## src/rtl/relu_pool_ctrl.sv

```systemverilog
// relu_pool_ctrl: sequencer for the ReLU + 2x2 max-pool datapath.
// Takes one layer command, streams PE pixels into the pool stage channel by
// channel, flushes the pool pipeline at each channel end, and emits write
// enables with linear addresses into the output feature buffer.
// Optional build macro RELU_POOL_CHECK_EN adds a pool_dout_start input and a
// sticky err output that cross-checks write timing against the datapath.
//
// state  | meaning
// -------+------------------------------------------------------------
// IDLE   | waiting for start; latches layer_sel / num_channels
// LOAD   | clears counters and address; skips straight to DONE if 0 channels
// STREAM | accepts PE pixels; tags bottom-right pixel of each 2x2 window
// DRAIN  | POOL_LATENCY flush cycles to push the last window out
// DONE   | one-cycle done pulse
module relu_pool_ctrl #(
   parameter int FMAP_L1      = 28,
   parameter int FMAP_L2      = 10,
   parameter int POOL_LATENCY = 3,
   parameter int ADDR_W       = 11
) (
   input  logic              clk,
   input  logic              rst,
   input  logic              start,
   input  logic              layer_sel,
   input  logic [4:0]        num_channels,
   input  logic              src_valid,
   output logic              src_ready,
   output logic              pool_rd_en,
   output logic              flush,
   output logic [4:0]        featmap_size,
   output logic              convlayer_state,
   output logic              wr_en,
   output logic [ADDR_W-1:0] wr_addr,
   output logic [4:0]        channel_idx,
   output logic              busy,
   output logic              done
`ifdef RELU_POOL_CHECK_EN
   ,
   input  logic              pool_dout_start,
   output logic              err
`endif
);

   localparam int DW = $clog2(POOL_LATENCY + 1);

   typedef enum logic [2:0] {IDLE, LOAD, STREAM, DRAIN, DONE} state_t;

   state_t                  state;
   logic [4:0]              num_ch;
   logic [4:0]              col;
   logic [4:0]              row;
   logic [DW-1:0]           drain_cnt;
   logic [POOL_LATENCY-1:0] tag;
   logic [POOL_LATENCY:0]   tag_ext;
   logic [4:0]              fm_last;
   logic                    accept;
   logic                    tag_in;
   logic                    drain_last;
   logic                    last_channel;

   assign fm_last      = featmap_size - 5'd1;
   assign accept       = src_ready & src_valid;
   // A window completes on the pixel at odd row and odd column.
   assign tag_in       = accept & row[0] & col[0];
   assign tag_ext      = {tag, tag_in};
   assign pool_rd_en   = accept | flush;
   assign wr_en        = pool_rd_en & tag[POOL_LATENCY-1];
   assign drain_last   = (state == DRAIN) && (drain_cnt == DW'(1));
   assign last_channel = (channel_idx == (num_ch - 5'd1));

   // Main sequencer: state, counters, tag pipeline and registered status outputs.
   always_ff @(posedge clk) begin
      if (rst) begin
         state           <= IDLE;
         num_ch          <= '0;
         col             <= '0;
         row             <= '0;
         drain_cnt       <= '0;
         tag             <= '0;
         featmap_size    <= '0;
         convlayer_state <= 1'b0;
         wr_addr         <= '0;
         channel_idx     <= '0;
         src_ready       <= 1'b0;
         flush           <= 1'b0;
         busy            <= 1'b0;
         done            <= 1'b0;
      end else begin
         done <= 1'b0;
         if (pool_rd_en) tag <= tag_ext[POOL_LATENCY-1:0];
         if (wr_en) wr_addr <= wr_addr + 1'b1;
         case (state)
            IDLE: begin
               if (start) begin
                  convlayer_state <= layer_sel;
                  num_ch          <= num_channels;
                  featmap_size    <= layer_sel ? 5'(FMAP_L2) : 5'(FMAP_L1);
                  busy            <= 1'b1;
                  state           <= LOAD;
               end
            end
            LOAD: begin
               col         <= '0;
               row         <= '0;
               channel_idx <= '0;
               wr_addr     <= '0;
               if (num_ch == 5'd0) begin
                  done  <= 1'b1;
                  state <= DONE;
               end else begin
                  src_ready <= 1'b1;
                  state     <= STREAM;
               end
            end
            STREAM: begin
               if (src_valid) begin
                  if (col == fm_last) begin
                     col <= '0;
                     row <= row + 5'd1;
                  end else begin
                     col <= col + 5'd1;
                  end
                  if ((row == fm_last) && (col == fm_last)) begin
                     src_ready <= 1'b0;
                     flush     <= 1'b1;
                     drain_cnt <= DW'(POOL_LATENCY);
                     state     <= DRAIN;
                  end
               end
            end
            DRAIN: begin
               drain_cnt <= drain_cnt - DW'(1);
               if (drain_cnt == DW'(1)) begin
                  flush <= 1'b0;
                  if (last_channel) begin
                     done  <= 1'b1;
                     state <= DONE;
                  end else begin
                     channel_idx <= channel_idx + 5'd1;
                     row         <= '0;
                     col         <= '0;
                     src_ready   <= 1'b1;
                     state       <= STREAM;
                  end
               end
            end
            DONE: begin
               busy  <= 1'b0;
               state <= IDLE;
            end
            default: state <= IDLE;
         endcase
      end
   end

`ifdef RELU_POOL_CHECK_EN
   logic first_pend;

   // Sticky check: datapath output-start must coincide with each channel's first write.
   always_ff @(posedge clk) begin
      if (rst) begin
         err        <= 1'b0;
         first_pend <= 1'b0;
      end else if (state == LOAD) begin
         err        <= 1'b0;
         first_pend <= 1'b1;
      end else begin
         if (wr_en) first_pend <= 1'b0;
         if (drain_last && !last_channel) first_pend <= 1'b1;
         if ((pool_dout_start && !wr_en) || (wr_en && first_pend && !pool_dout_start))
            err <= 1'b1;
      end
   end
`endif

endmodule

```

## config.mk

```make
export PLATFORM = asap7
export DESIGN_NAME = relu_pool_ctrl
export DESIGN_NICKNAME = d
export VERILOG_FILES = /design/src/rtl/relu_pool_ctrl.sv
export SDC_FILE = /design/constraint.sdc
export NUM_CORES = 1
export LEC_CHECK = 0
export BUFFER_PORTS_ARGS = -buffer_cell BUFx2_ASAP7_75t_R
export CELL_PAD_IN_SITES_DETAIL_PLACEMENT = 0
export CELL_PAD_IN_SITES_GLOBAL_PLACEMENT = 1
export CORE_MARGIN = 0.75
export CORE_UTILIZATION = 45
export CORNER = BC
export CTS_CLUSTER_SIZE = 16
export DETAILED_ROUTE_END_ITERATION = 10
export PLACE_DENSITY = 0.77
export SLEW_MARGIN = 25
export SYNTH_ARGS = -nofsm -noshare
export SYNTH_HDL_FRONTEND = slang
export SYNTH_SLANG_ARGS = --single-unit
```

## constraint.sdc

```tcl
# times in ps, capacitances in fF
create_clock -name clk -period 262 [get_ports clk]
set_clock_uncertainty 5 [all_clocks]
set_input_delay 52.4 -clock clk [delete_from_list [all_inputs] [get_ports clk]]
set_output_delay 52.4 -clock clk [all_outputs]
set_load 0.5 [all_outputs]
```

======== Word level (Yosys, flattened, before mapping) ========
Cells that the tools add are included.
storage, ports and cells
  flip-flop bits (word level) ............. 49
operators by class
  bitwise operators ....................... 5
  multiplexer cells ....................... 38
  equal/unequal tests ..................... 15
  reduce and logical (&&, ||, !) cells .... 17
  add/subtract/negate cells ............... 7
operator list
  operator                                              count
  2-to-1 mux 5 bit                                      9
  one-hot mux 5 bit (3 select lines)                    2
  2-to-1 mux 3 bit                                      6
  adder 5 x 1 -> 5 bit (second input constant)          3
  equality test 5 bit                                   3
  2-to-1 mux 1 bit                                      12
  != test 2 bit (second input constant)                 6
  one-hot mux 3 bit (4 select lines)                    1
  AND reduction 4 bit                                   3
  adder 11 x 1 -> 11 bit (second input constant)        1
  one-hot mux 5 bit (2 select lines)                    1
  subtractor 5 x 1 -> 5 bit (second input constant)     2
  equality test 3 x 2 -> 1 bit (second input constant)  2
  one-hot mux 1 bit (2 select lines)                    3
  AND reduction 3 bit                                   2
  AND reduction 6 bit                                   1
  nonzero test 2 bit                                    3
  logical NOT 5 bit                                     1
  AND reduction 5 bit                                   1
  bitwise AND 1 bit                                     4
  2-to-1 mux 2 bit                                      2
  one-hot mux 2 bit (2 select lines)                    1
  AND reduction 2 bit                                   2
  equality test 3 x 1 -> 1 bit (second input constant)  1
  other kinds (10)                                      10

======== Logic depth before layout (Yosys ltp) ========
Gate-level depths: netlist of the first run.
  depth in word-level cells ............... 6
  mapped depth ............................ 9

======== Worst setup path after synthesis of the first run ========
OpenSTA, ideal clock, no wires.
  path type ............................... flip-flop to flip-flop
  start point ............................. register num_ch[2] (netlist name)
  end point ............................... register flush
  setup time .............................. 15.4 ps
  buffers on the path ..................... 1
  arrival time ............................ 207.6 ps
  path slack .............................. 34.0 ps
  stages on the path, launching flop included .. 9
  clock period less this slack ............ 228.0 ps
  cells stage by stage .................... DFFHQNx1 > AND4x2 > XNOR2x1 > OR3x2 > OA21x2 > BUFx6f > OAI21x1 > OR4x2 > OAI21x1
RTL lines
  element               line  text
  to (signal assigned)  85    flush <= 1'b0;
  to (signal assigned)  125   flush <= 1'b1;
  to (signal assigned)  134   flush <= 1'b0;
  to (decl)             29    output logic flush,

==> results of run 1 <==
cells in the mapped netlist, types with 8 or more instances:
library cell,number,area (sq um)
OA211x2,17,1.983
OR3x1,15,1.312
NAND2x1,23,2.012
OR2x2,9,0.7873
DFFHQNx1,46,13.41
NOR2x1,10,0.8748
AND3x1,25,2.187
OA21x2,18,1.837
INVx1,43,1.881
AND2x2,10,0.8748
AOI21x1,8,0.9331
BUFx2,11,0.8019
AO21x1,17,1.487
XNOR2x2,9,1.443
per-stage QoR:
stage / hold WS, ps / power, uW / util [%] / instance area (sq um) / setup slack [ps]
6_report: 23.07 / 1048 / 51.77 / 44.66 / 19.11
3_3_place_gp: 42.15 / 857.3 / 50.44 / 43.51 / 22.74
4_1_cts: 21.99 / 1055 / 51.77 / 44.66 / 20.16
5_1_grt: 20.29 / 1085 / 51.77 / 44.66 / 12.27
3_5_place_dp: 42.29 / 858.8 / 50.44 / 43.51 / 21.97
2_1_floorplan: 40.79 / 828.6 / - / 40.08 / 34.00
power groups by stage:
stage | clock [uW] | combinational [uW] | sequential [uW]
after floorplan | 0 | 462 | 366
after global placement | 0 | 470 | 387
after detailed placement | 0 | 471 | 388
after CTS | 206 | 472 | 376
after global routing | 212 | 492 | 380
final | 201 | 471 | 376
cell families (layout without fill, tap and decap cells):
| group | count (synthesis) | in the layout | share of synthesized area [%] |
|---|---|---|---|
| AND/OR/NAND/NOR | 119 | 119 | 27.97 |
| flip-flops | 46 | 46 | 33.47 |
| buffers and inverters | 67 | 100 | 10.33 |
| XOR/XNOR | 18 | 18 | 7.421 |
| AO/OA/AOI/OAI | 74 | 74 | 20.70 |
| other | 1 | 1 | 0.1091 |
area by class of cell:
| cell class | instances | area share (%) |
|---|---|---|
| multi-input combinational | 211 | 50.34 |
| sequential | 46 | 30.04 |
| timing repair buffer | 46 | 7.835 |
| inverter | 46 | 4.669 |
| tap | 68 | 4.440 |
| clock buffer | 8 | 2.579 |
| tie | 1 | 0.09794 |
worst max path at each step:
stage / start / to / slack [ps] / cells past startpoint
final: num_ch[2] / flush / 19 / 7
after global placement: src_valid / wr_addr[10] / 23 / 8
after global routing: num_ch[2] / flush / 12 / 7
after floorplan: num_ch[2] / flush / 34 / 8
after detailed placement: num_ch[2] / flush / 22 / 7
after CTS: num_ch[2] / flush / 20 / 7
registers in the layout, indices dropped and copies added (netlist names):
| name | flops |
|---|---|
| channel_idx | 5 |
| flush | 1 |
| busy | 1 |
| col | 5 |
| featmap_size | 3 |
| row | 5 |
| num_ch | 5 |
| wr_addr | 11 |
| state | 3 |
| done | 1 |
| drain_cnt | 2 |
| src_ready | 1 |
| tag | 3 |
worst register-to-register path: cells and delay by family, from the launching register on:
| kind | cells | stage delay (ps) |
|---|---|---|
| AOI/OAI and AO/OA | 3 | 65 |
| DFF | 1 | 59 |
| xor gates and xnor gates | 1 | 18 |
| and+or+nand+nor | 3 | 88 |
routing by layer:
metal	wire length, um	global-route usage, %	vias up
M7	0	0	-
M6	0	0	0
M5	14	1.696	0
M4	42	2.095	21
M3	311	13.41	111
M2	305	17.53	1434
M1	-	-	1143
==> flow_summary.yaml, run 1 <==
floorplanning:
  fp.dieW_um: 10.94
  fp-row-count: 34
  die_h_um: 10.94
  core_area_sq_um: 86.26
  initial_core_util_pct: 46.47
  ios: 38
  die-area_sq_um: 119.6
synthesis:
  yosys_register_bits: 46
  syn_nets: 335
  ys_seq_area_share_pct: 33.47
  syn_area_per_cell_sq_um: 0.1233
  synth_ff_type: "DFFHQNx1"
  synth_area_sq_um: 40.08
  synth.distinct_cells: 40
  syn_inst: 325
  async_reset_ff_share_pct: 0
  synth_warnings: 1
hold_path:
  holdCritStartpoint: "num_channels[3]"
  worstHoldPathType: "in -> reg"
  min_path_cells: 2
  hold_end: "num_ch[3]"
cells_and_area:
  instances_no_fill: 426
  antenna_cells: 0
  drive_gt1_share_pct: 40.22
  nets: 367
  final.fill_count: 497
  seq_area_sq_um: 13.41
  multi_input_area_sq_um: 22.48
  layout_commonest_cell: "DFFHQNx1"
  area_growth_pct: 11.42
  layout_common_cells: "46 x DFFHQNx1, 43 x INVx1, 41 x BUFx2, 25 x AND3x1, 23 x NAND2x1"
global_route:
  grt_max_degree: 15
  grt_pass1_wl_mm: 1.151
  grt_usage_pct: 7.133
  first_global_vias: 2598
  grt.overflow.total: 0
power_and_ir_drop:
  p_int_uw: 681.9
  swShare_pct: 34.96
  power.leakage_uw: 0.02958
  p_sw_uw: 366.5
  power_density_nw_per_um2: 23480
  p_clk_share_pct: 19.2
  p_comb_share_pct: 44.9
  seqPwrFrac_pct: 35.9
  ir_drop_mv: 8.158
routing:
  drt_pass1_iterations: 3
  drc: 0
  wl_per_cell_um: 1.580
  finalWirelength_um: 673
  first_iter_violations: 38
  vias: 2709
  viasPerCell: 6.359
  antenna_left: 0
clock_network:
  cts_made_buffers: 5
  clk_latency_ps: 42
  hold_buffers: 0
  path_clk_slew_ps: 32
  cts-root-buf: "BUFx2"
  cts_tree: "built"
  clock-sinks: 46
  post-cts-setup-buffers: 0
  cts.path.max_buffers: 2
  htree_levels: 2
  cts_resized: 0
timing:
  rsz0062_at_grt: "no"
  max_freq_ghz: 4.117
  setup_violations: 0
  worstMarginPinSlew_ps: 68.31
  final.period_utilization_pct: 92.71
  finalMaxSlewViolations: 0
  finalHoldViolations: 0
  max-slew-margin-rel_pct: 78.65
  period_minus_slack_ps: 242.9
  setup_tns_ps: 0
placed_design:
  post-place-cells: 418
  place_congestion: 0.5546
  portBuffers: 36
  dpl.hpwl_um: 517.4
critical_path:
  critPathMaxStageDelay_ps: 59
  reg2regPathDepth: 7
  critPathBufInv: 0
  crit_fanout: 10
  path_cells: "AND4x2, XNOR2x1, OR3x2, OA21x2, OAI21x1, OR4x2, OAI21x1"
  cp_slowest_cell: "DFFHQNx1"
  cp_top_family: "simple AND/OR/NAND/NOR gates"
  r2r_start: "num_ch[2]"
  r2r_setup_slack_ps: 19
  end_kind: "register"
  critPathKind: "reg -> reg"
  worst-endpoint-arrival_ps: 270
  r2r-end: "flush"
  start_kind: "register"
  crit_top_cell: "OAI21x1"
  required_ps: 289
flow_run:
  drv_cap: 0
status:
  status: "completed"
Power figures use the tool's default switching activity.
==> run 2: changes to the inputs <==
--- a/config.mk
+++ b/config.mk
@@ -9,11 +9,11 @@
 export CELL_PAD_IN_SITES_DETAIL_PLACEMENT = 0
 export CELL_PAD_IN_SITES_GLOBAL_PLACEMENT = 1
 export CORE_MARGIN = 0.75
-export CORE_UTILIZATION = 45
+export CORE_UTILIZATION = 33
 export CORNER = BC
 export CTS_CLUSTER_SIZE = 16
 export DETAILED_ROUTE_END_ITERATION = 10
-export PLACE_DENSITY = 0.77
+export PLACE_DENSITY = 0.6
 export SLEW_MARGIN = 25
 export SYNTH_ARGS = -nofsm -noshare
 export SYNTH_HDL_FRONTEND = slang
==> run 2 against run 1 <==
  * Wire length increased by 12%
  * Critical endpoint unchanged
  * Non-clock buffer count down 1
  * Hold slack lost 2.3 ps
  * Register-to-register slack gained 4 ps
  * Largest power group unchanged
  * Clock power grew 11%
  * Sequential share of layout area down 0.26 points
  * Global-route usage is 0.90 points lower
  * Power up 1.7%
  * Clock-buffer cell count decreased by 1
==> flow_summary.yaml, run 2 (synthesis gave the netlist of run 1 again) <==
clock_network:
  hold_buffers: 0
  cts_tree: "built"
  cts-root-buf: "BUFx4"
  cts.path.max_buffers: 2
  clk_latency_ps: 45
  clock-sinks: 46
  htree_levels: 2
  cts_resized: 0
  post-cts-setup-buffers: 0
  path_clk_slew_ps: 23
  cts_made_buffers: 5
timing:
  finalHoldViolations: 0
  rsz0062_at_grt: "no"
  setup_violations: 0
  max_freq_ghz: 4.193
  final.period_utilization_pct: 91.03
  finalMaxSlewViolations: 0
  worstMarginPinSlew_ps: 74.89
  period_minus_slack_ps: 238.5
  setup_tns_ps: 0
  max-slew-margin-rel_pct: 76.60
  whs_ps: 20.75
cells_and_area:
  largest_reg_flops: 11
  regMostFlops: "wr_addr"
  nets: 366
  area_growth_pct: 12.41
  seq_area_sq_um: 13.41
  drive_gt1_share_pct: 40.06
  final.fill_count: 621
  layout_common_cells: "46 x DFFHQNx1, 43 x INVx1, 36 x BUFx2, 25 x AND3x1, 23 x NAND2x1"
  layout_commonest_cell: "DFFHQNx1"
  antenna_cells: 0
  multi_input_area_sq_um: 22.48
floorplanning:
  fp-row-count: 40
  die-area_sq_um: 156.8
  ios: 38
  die_h_um: 12.52
  core_area_sq_um: 118.4
  fp.dieW_um: 12.52
  initial_core_util_pct: 33.85
hold_path:
  worstHoldPathType: "in -> reg"
global_route:
  grt_pass1_wl_mm: 1.245
  use_m4_pct: 1.903
  grtUsagem3_pct: 12.02
  grt-busiest-layer: "M2"
  grt_use_m2_pct: 14.86
  first_global_vias: 2686
  grt.overflow.total: 0
  grt_max_degree: 17
  grt_usage_pct: 6.236
critical_path:
  critPathKind: "reg -> reg"
  worst-endpoint-arrival_ps: 270
  crit_top_cell: "OAI21x1"
  crit_fanout: 10
  path_cells: "AND4x2, XNOR2x1, OR3x2, OA21x2, OAI21x1, OR4x2, OAI21x1"
  end_kind: "register"
  required_ps: 293
  critPathBufInv: 0
  critPathMaxStageDelay_ps: 57
  cp_slowest_cell: "DFFHQNx1"
  cp_top_family: "simple AND/OR/NAND/NOR gates"
  start_kind: "register"
routing:
  vias: 2720
  wl_per_cell_um: 1.721
  antenna_left: 0
  finalWirelength_um: 752
  drt_pass1_iterations: 3
  first_iter_violations: 60
  viasPerCell: 6.224
  drc: 0
power_and_ir_drop:
  power_density_nw_per_um2: 23660
  ir_drop_mv: 5.568
  power.leakage_uw: 0.02967
flow_run:
  drv_cap: 0
placed_design:
  portBuffers: 36
  dpl.hpwl_um: 571
  place_congestion: 0.5199
status:
  status: "completed"
-- run 2: worst register-to-register path, delay by kind of cell, from the launching register on --
family / cells / stage delay, ps
compound gates: 3 / 64
xor+xnor: 1 / 18
flops: 1 / 57
simple gates: 3 / 88
-- run 2: power by group --
group	switching [uW]	internal, uW	total, uW
clock	97.3	126	223
sequential	52.8	325	378
combinational	226	239	465
total	376	690	1070
-- run 2: path summary, 6_finish.rpt --
path                    from    endpoint  slack, ps  cells past startpoint
max reg2reg        num_ch[2]       flush         23                      7
min          num_channels[4]   num_ch[4]         21                      2
min reg2reg       wr_addr[1]  wr_addr[1]         43                      2
max                num_ch[2]       flush         23                      7
-- run 2: per-stage QoR --
| stage | setup WS [ps] | total power (uW) | area, sq um | utilization, % | std cells |
|---|---|---|---|---|---|
| finish | 23.50 | 1066 | 45.05 | 38.05 | 437 |
| global route | 18.49 | 1106 | 45.05 | 38.05 | 437 |
| CTS | 24.13 | 1073 | 45.05 | 38.05 | 437 |
| detailed placement | 22.04 | 856.8 | 43.77 | 36.97 | 429 |
| global placement | 23.17 | 858.6 | 43.77 | 36.97 | 429 |
| floorplan | 34.00 | 828.6 | 40.08 | - | 325 |
-- run 2: layer usage --
metal	vias to the layer above	wire length (um)
M7	-	0
M6	0	0
M5	0	21
M4	25	40
M3	89	355
M2	1465	335
M1	1141	-
-- run 2: final cells by class --
class,instances,share of cell area [%]
clock buffers,7,2.621
clock inverters,1,0.2265
inverters,46,4.628
multi-input cells,211,49.90
flip-flops and latches,46,29.77
well taps,80,5.178
tie cells,1,0.09709
repair buffers,45,7.573
